===== config.mk =====
export PLATFORM = asap7
export DESIGN_NAME = exe3_vote_flat
export DESIGN_NICKNAME = d
export VERILOG_FILES = /design/src/rtl/exe3_pkg.sv /design/src/rtl/exe3_vote_if.sv /design/src/rtl/exe3_popcount.sv /design/src/rtl/exe3_vote.sv /design/src/flat_wrapper.sv
export SDC_FILE = /design/constraint.sdc
export NUM_CORES = 1
export LEC_CHECK = 0
export BUFFER_PORTS_ARGS = -buffer_cell BUFx3_ASAP7_75t_R
export CORE_AREA = 1 1 5.1 5.3
export CORNER = BC
export CTS_BUF_LIST = BUFx8_ASAP7_75t_R
export DETAILED_ROUTE_END_ITERATION = 7
export DIE_AREA = 0 0 6.1 6.3
export PLACE_DENSITY = 0.38
export SYNTH_ARGS = -nofsm -noshare
export SYNTH_HDL_FRONTEND = slang
export SYNTH_SLANG_ARGS = --single-unit

===== constraint.sdc =====
# times in ps, capacitances in fF
create_clock -name clk -period 210 [get_ports clk]
set_input_delay 21 -clock clk [delete_from_list [all_inputs] [get_ports clk]]
set_output_delay 21 -clock clk [all_outputs]
set_load 0.5 [all_outputs]

===== src/rtl/exe3_pkg.sv =====
// Shared definitions for the exe3 vote block: default sizing, count type
// and a reference popcount helper.
package exe3_pkg;

    localparam int DEF_WIDTH     = 4;
    localparam int DEF_THRESHOLD = 2;
    localparam int DEF_CNT_W     = $clog2(DEF_WIDTH + 1);

    typedef logic [DEF_CNT_W-1:0] cnt_t;

    // Number of set bits in a default-width word.
    function automatic cnt_t popcount(input logic [DEF_WIDTH-1:0] v);
        cnt_t acc;
        acc = '0;
        for (int i = 0; i < DEF_WIDTH; i++) begin
            acc = acc + cnt_t'(v[i]);
        end
        return acc;
    endfunction

endpackage


===== src/rtl/exe3_vote_if.sv =====
// Status-bus interface for the vote block. The bus has no handshake: the
// master presents a new word every cycle and the slave always samples it;
// out/count are registered copies of the result one cycle later.
interface exe3_vote_if #(
    parameter int WIDTH = exe3_pkg::DEF_WIDTH
);

    logic [WIDTH-1:0]             in;
    logic                         out;
    logic [$clog2(WIDTH+1)-1:0]   count;

    modport master (
        output in,
        input  out,
        input  count
    );

    modport slave (
        input  in,
        output out,
        output count
    );

endinterface


===== src/rtl/exe3_popcount.sv =====
// Purely combinational set-bit counter for a WIDTH-bit word.
module exe3_popcount #(
    parameter int WIDTH = 4
) (
    input  logic [WIDTH-1:0]           word_i,
    output logic [$clog2(WIDTH+1)-1:0] pc_o
);

    localparam int CW = $clog2(WIDTH + 1);

    // Accumulate each input bit; synthesis flattens this into an adder tree.
    always_comb begin
        pc_o = '0;
        for (int i = 0; i < WIDTH; i++) begin
            pc_o = pc_o + CW'(word_i[i]);
        end
    end

endmodule


===== src/rtl/exe3_vote.sv =====
// Registered at-least-THRESHOLD-of-WIDTH vote detector. The popcount of the
// input word is computed combinationally, compared to THRESHOLD, and both
// the count and the flag are registered, giving exactly one cycle latency.
module exe3_vote
    import exe3_pkg::*;
#(
    parameter int WIDTH     = DEF_WIDTH,
    parameter int THRESHOLD = DEF_THRESHOLD
) (
    input  logic          clk,
    input  logic          rst,
    exe3_vote_if.slave    vif
);

    localparam int CW = $clog2(WIDTH + 1);

    logic [CW-1:0] pc;
    logic [CW-1:0] count_d, count_q;
    logic          out_d, out_q;

    exe3_popcount #(.WIDTH(WIDTH)) u_popcount (
        .word_i (vif.in),
        .pc_o   (pc)
    );

    // A zero threshold is always met; handle it structurally so no
    // degenerate unsigned compare against zero is built.
    generate
        if (THRESHOLD == 0) begin : g_thr_zero
            assign out_d = 1'b1;
        end else begin : g_thr_cmp
            localparam logic [CW:0] THR = (CW+1)'(THRESHOLD);
            assign out_d = ({1'b0, pc} >= THR);
        end
    endgenerate

    assign count_d = pc;

    // Output registers: cleared by synchronous reset, otherwise load this
    // cycle's count and vote result.
    always_ff @(posedge clk) begin
        if (rst) begin
            count_q <= '0;
            out_q   <= 1'b0;
        end else begin
            count_q <= count_d;
            out_q   <= out_d;
        end
    end

    assign vif.out   = out_q;
    assign vif.count = count_q;

endmodule


===== src/flat_wrapper.sv =====
// flat-port wrapper written by rule: the top's interface ports become plain ports
module exe3_vote_flat import exe3_pkg::*;
#(
    parameter int WIDTH     = DEF_WIDTH,
    parameter int THRESHOLD = DEF_THRESHOLD
)
  (clk, rst, vif_in, vif_out, vif_count);
  exe3_vote_if #(.WIDTH(WIDTH)) vif_i ();
  input  logic clk;
  input  logic rst;
  input wire logic [$bits(vif_i.in)-1:0] vif_in;
  output wire logic [$bits(vif_i.out)-1:0] vif_out;
  output wire logic [$bits(vif_i.count)-1:0] vif_count;
  assign vif_i.in = vif_in;
  assign vif_out = vif_i.out;
  assign vif_count = vif_i.count;
  exe3_vote #(.WIDTH(WIDTH), .THRESHOLD(THRESHOLD)) u_core (.clk(clk), .rst(rst), .vif(vif_i));
endmodule

* Word-level counts from Yosys, hierarchy flattened *
Cells that the tools add are included.

cells by class
  magnitude comparators = 1
  add/sub/neg operators = 3

operators by type and width
  operator            count
  $add 2x1->3         1
  $add 3x1->3         1
  $ge 3x2->1 const B  1
  $add 1x1->2         1

storage, ports and cells
  output and inout port bits = 4
  bits in registers = 4
  bits of input ports = 6
  word-level logic and storage cells = 6

* Logic depth before layout (Yosys ltp) *
Gate-level depths: netlist of the first run.

  word-level depth = 4
  depth in mapped cells = 3
  gate-level depth less buffers = 3

* By module *
A second synthesis of the first run with hierarchy kept.

unflattened totals
  cell total of the unflattened synthesis = 20
  area, all modules = 2.712 µm²

modules (own cells, without submodules)
  module         area an instance (µm²)  seq. area each (µm²)  cells each  instances
  exe3_vote      1.764                   1.166                 13          1
  exe3_popcount  0.948                   0.000                 7           1

* Worst setup path before layout of the first run *
OpenSTA, ideal clock, no wires.

  path kind = input to register
  start = in vif_in[0]
  end = reg u_core.count_q[0], in the netlist u_core.vif.count[0]
  path buffers = 0
  required time = 195.0 ps
  slack = 73.6 ps
  cell stages on the path = 3
  library setup time = 15.0 ps
  arrival time = 121.4 ps
  cells stage by stage = FAx1 -> XNOR2x2 -> AND2x2

between the ends
  longest elaborated chain between the ends = 3

ends and longest elaborated chain
  element               RTL line             RTL
  from (decl)           flat_wrapper.sv:11   input wire logic [$bits(vif_i.in)-1:0] vif_in;
  $add 1x1->2           exe3_popcount.sv:15  pc_o = pc_o + CW'(word_i[i]);
  $add 2x1->3           exe3_popcount.sv:15
  $add 3x1->3           exe3_popcount.sv:15
  to (signal assigned)  exe3_vote.sv:46      count_q <= count_d;
  to (decl)             exe3_vote.sv:18      logic [CW-1:0] count_d, count_q;

Every way passes these cells.
A chain may end at the register's enable or synchronous reset.

* Worst setup path after layout of the first run *
Same ends and word-level chain as after synthesis.

==> results.md, run 1 <==
* CP max-delay cell: FAx1
* Number of antenna diodes at 0
* DR WL M3 at 12 µm
* CTS tree: done
* CTS clk-pin slew, worst paths at 6 ps
* Fin crit share at 57.5%
* Syn Nets at 26
* Chip width at 6.10 µm
* Critical Path RT at 231 ps
* Placement Cell Area at 4.13 µm²
* Syn Inst Count at 19
* Busiest grt layer: M4
* Synth cell types at 11
* Hold Startpoint: rst
* GR Layer Usage M4 at 2.29%
* Clk buf depth at 2
* CP top delay family: adder cells
* Ranking of synthesized cells by area: DFFHQNx1 (47%), INVx1 (8.9%), FAx1 (8.3%)
* Most common cell after layout, fill and taps aside: BUFx3
* Initial DRC Count at 0
* Worst-path fanout max at 4
* Largest net degree at the start of global routing at 5
* First-pass GRT wire length at 66 µm
* Total CTS buffers at 3
* Post-DP HPWL at 33.8 µm
* CP arrival at 141 ps
* Port buffer count at 9
* Initial Utilization at 15.0%
* Yosys warning count at 1
* PostCTS Resize Cnt at 0
* CP Class: input pin to flop
* CP max stage delay at 63 ps
* Vias at 173
* VDD IR max at 4.64 mV
* Layout area overhead at 88.8%
* Startpoint Class: input pin
* Final Critical Period at 121 ps
* M2 GRT Util at 1.95%
* Largest area contributor in the netlist: DFFHQNx1
* Routed wire per std cell at 0.590 µm
* Final Instance Area at 4.65 µm²
* Core region area at 16.4 µm²
* H-Tree Depth at 1
* Die height at 6.30 µm
* Placed insts at 58
* I/O Pins at 10
* Fillers at 94
* Setup TNS at 0 ps
* Status: completed
* DR pass1 iterations at 1
* Worst-margin pin slew at 78.9 ps
* Clk sinks at 4
* Row cnt at 15
* Yosys reg bits at 4
* Slew headroom at 75.4%
* Min-delay worst type: input pin to flop
* Kind of end point of the critical path: flop
* Worst path cell trace: BUFx3 > FAx1 > XNOR2x2 > AND2x2
* RePlAce Congestion at 0.469
* Synth top area share at 47.3%
* LEAKAGE at 2.65 nW
* Total gr overflow at 0
* Sequential cell area fraction in the yosys report at 47.3%
* Vias in the first global route at 186
* Mapped cell area at 2.46 µm²
* Pwr/cell area at 27800 nW/µm²
* Average size of a mapped cell at 0.130 µm²
* Count of final hold-check violations at 0
* Max cap viols at 0
* Commonest non-fill, non-tap cells in the layout: BUFx3 (9), INVx1 (5), DFFHQNx1 (4)
* Pre-CTS setup slack at 53.6 ps
* Final setup violation count at 0
* Hold depth at 3
* FF/Latch Area at 1.17 µm²
* Final slew viol count at 0
* Multi-input logic area at 0.948 µm²
* Worst hold path endpoint: u_core.vif.count[2]
* M2 WL at 9 µm
* Routed wl M4 at 11 µm
* Die Area at 38.4 µm²
* Total track usage at 1.58%
* Drt total wl at 36 µm
* M3 usage at 1.79%
* RSZ-0062 raised after global routing: no
* CTS Hold Buffers Added at 0
* Share of cells above drive strength 1 at 58.1%
* Vias per cell at 2.84
* Fin nets at 40
* WP buf/inv at 1
* Setup Buffers After CTS at 0
* Max Clk Rate at 8290 MHz
* Worst Slack Setup Final at 89.3 ps
* DRC at 0
* Antenna viol nets, final at 0
* Fin cells at 61
* Root Buffer Master: BUFx8
routing by layer:
layer / up-vias / share of wire (%)
M1: 77 / -
M2: 77 / 25
M3: 15 / 33
M4: 4 / 31
M5: 0 / 8.3
M6: 0 / 0
M7: - / 0
state kept, by name, indices dropped and copies added (netlist names):
signal	count
u_core.vif.count	3
u_core.vif.out	1
where the power goes:
part | internal [mW] | switching, mW
combinational | 0.0119 | 0.00739
clock | 0.0641 | 0.0128
sequential | 0.0326 | 0.000710
total | 0.109 | 0.0209
cell usage after synthesis (all sizes together):
cell	n
OR3	1
FA	1
OAI21	1
XNOR2	1
INV	7
AND2	2
DFFHQN	4
OR4	1
AND3	1
cell type report:
cell class                      instances  area share [%]
Inverter                                7            7.52
Timing Repair Buffer                    9            16.9
Sequential cell                         4            25.1
Tap cell                               30            18.8
Multi-Input combinational cell          8            20.4
Clock buffer                            3            11.3
cell families (layout without fill, tap and decap cells):
kind of cell	count (synthesis)	in the layout	synth area share [%]
AOI/OAI and AO/OA	1	1	4.73
DFF	4	4	47.3
adders and majority gates	1	1	8.28
and+or+nand+nor	5	5	18.9
buffers and inverters	7	19	14.2
xor gates and xnor gates	1	1	6.51
per-stage QoR:
step | power [mW] | hold WS, ps | utilization (%)
floorplan | 0.0448 | 26.6 | -
global placement | 0.0532 | 39.2 | 25.2
detailed placement | 0.0533 | 38.7 | 25.2
CTS | 0.130 | 6.91 | 28.4
global route | 0.133 | 7.68 | 28.4
finish | 0.129 | 6.94 | 28.4
worst max path at each step:
| stage | end | from | cells after the start |
|---|---|---|---|
| finish | u_core.vif.count[0] | vif_in[0] | 4 |
| global route | u_core.vif.count[0] | vif_in[0] | 4 |
| CTS | u_core.vif.count[0] | vif_in[0] | 4 |
| detailed placement | u_core.vif.count[0] | vif_in[0] | 4 |
| global placement | u_core.vif.count[0] | vif_in[0] | 4 |
| floorplan | u_core.vif.count[0] | vif_in[0] | 3 |
No activity file was read; power rests on OpenSTA's default activity.
==> inputs of run 2 (changes only) <==
- clock period: 210 -> 120 ps (I/O delays scaled with it)
==> results.md, run 2 (synthesized netlist as in run 1, its figures left out) <==
* Drt total wl at 37 µm (was 36 µm)
* Pwr/cell area at 48200 nW/µm² (was 27800 nW/µm²)
* Commonest non-fill, non-tap cells in the layout: BUFx3 (9), INVx1 (5), DFFHQNx1 (4) (unchanged)
* Status: completed (unchanged)
* Total track usage at 1.73% (was 1.58%)
* Max cap viols at 0 (unchanged)
* Row cnt at 15 (unchanged)
* Vias at 178 (was 173)
* Worst-path fanout max at 4 (unchanged)
* RePlAce Congestion at 0.469 (about the same)
* Setup Buffers After CTS at 0 (unchanged)
* Layout area overhead at 91.7% (was 88.8%)
* Worst-margin pin slew at 79.6 ps (was 78.9 ps)
* Critical Path RT at 141 ps (was 231 ps)
* DRC at 0 (unchanged)
* Final Instance Area at 4.72 µm² (was 4.65 µm²)
* Vias per cell at 2.87 (was 2.84)
* Count of final hold-check violations at 0 (unchanged)
* H-Tree Depth at 1 (unchanged)
* Most common cell after layout, fill and taps aside: BUFx3 (unchanged)
* Fin crit share at 93.3%
* PostCTS Resize Cnt at 0 (unchanged)
* Startpoint Class: input pin (unchanged)
* Post-DP HPWL at 35.7 µm (was 33.8 µm)
* PnR Total Power at 0.228 mW (was 0.129 mW)
* Final Critical Period at 112 ps
* Routed wire per std cell at 0.597 µm (was 0.590 µm)
* Final setup violation count at 0 (unchanged)
* Max reg flops at 3 (unchanged)
* CP Class: input pin to flop (unchanged)
* Slew headroom at 75.1% (was 75.4%)
* Number of antenna diodes at 0 (unchanged)
* DR pass1 iterations at 1 (unchanged)
* Port buffer count at 9 (unchanged)
* LEAKAGE at 2.69 nW (was 2.65 nW)
* Initial Utilization at 15.0% (unchanged)
* Clk buf depth at 2 (unchanged)
* CTS Hold Buffers Added at 1 (was 0)
* Antenna viol nets, final at 0 (unchanged)
* Kind of end point of the critical path: flop (unchanged)
* CP arrival at 133 ps (was 141 ps)
* Largest net degree at the start of global routing at 5 (unchanged)
* Placed insts at 58 (unchanged)
* Root Buffer Master: BUFx8 (unchanged)
* First-pass GRT wire length at 71 µm (was 66 µm)
* Chip width at 6.10 µm (unchanged)
* Final slew viol count at 0 (unchanged)
* Max Clk Rate at 8930 MHz
* CTS clk-pin slew, worst paths at 6 ps (about the same)
* Min-delay worst type: input pin to flop (unchanged)
* Share of cells above drive strength 1 at 59.4% (was 58.1%)
* Vias in the first global route at 206 (was 186)
* Initial DRC Count at 0 (unchanged)
* VDD IR max at 7.79 mV (was 4.64 mV)
* Die height at 6.30 µm (unchanged)
* Clk sinks at 4 (unchanged)
* RSZ-0062 raised after global routing: no (unchanged)
* Core region area at 16.4 µm² (unchanged)
* I/O Pins at 10 (unchanged)
* Total gr overflow at 0 (unchanged)
* Fin nets at 41 (was 40)
* Die Area at 38.4 µm² (unchanged)
* Fin cells at 62 (was 61)
* Setup TNS at 0 ps (unchanged)
* CTS tree: done (unchanged)
* Total CTS buffers at 3 (unchanged)
* Placement Cell Area at 4.13 µm² (unchanged)
run 2: changes by cell type in the layout (fill, tap and decap cells not counted):
| cell | delta |
|---|---|
| BUFx2 | +1 |
run 2: report_power, final:
part	internal, mW	leakage (nW)	total [mW]	switching [mW]
registers	0.0570	0.640	0.0583	0.00124
clock network	0.112	0.457	0.135	0.0225
logic	0.0214	1.60	0.0346	0.0132
total	0.191	2.69	0.228	0.0369
run 2: worst max-delay path, stage by stage:
cell and delay [ps]:
BUFx3 11, FAx1 65, OR4x1 38, INVx2 6
run 2: through the flow:
| stage | setup slack (ps) | hold slack, ps | utilization (%) |
|---|---|---|---|
| 4_1_cts | 7.95 | 5.24 | 28.8 |
| 2_1_floorplan | -6.87 | 17.6 | - |
| 3_5_place_dp | -27.7 | 29.8 | 25.2 |
| 5_1_grt | 2.62 | 6.49 | 28.8 |
| 6_report | 8.06 | 5.15 | 28.8 |
| 3_3_place_gp | -25.1 | 30.0 | 25.2 |
run 2: worst paths after layout:
check	from	endpoint	cells after the start
worst max-delay path	vif_in[1]	u_core.vif.count[2]	4
worst min-delay path	vif_in[2]	u_core.vif.count[2]	4
run 2: area by class of cell:
cell class | count | area (µm²)
well taps | 30 | 0.875
repair buffers | 10 | 0.860
inverters | 7 | 0.350
clock buffers | 3 | 0.525
fillers | 86 | 11.7
flip-flops and latches | 4 | 1.17
multi-input cells | 8 | 0.948
run 2: metal layers:
| layer | global-route usage [%] | wire length, µm | vias to the layer above |
|---|---|---|---|
| M1 | - | - | 79 |
| M2 | 2.15 | 10 | 81 |
| M3 | 2.12 | 12 | 13 |
| M4 | 2.18 | 9 | 5 |
| M5 | 2.61 | 4 | 0 |
| M6 | 0 | 0 | 0 |
| M7 | 0 | 0 | - |
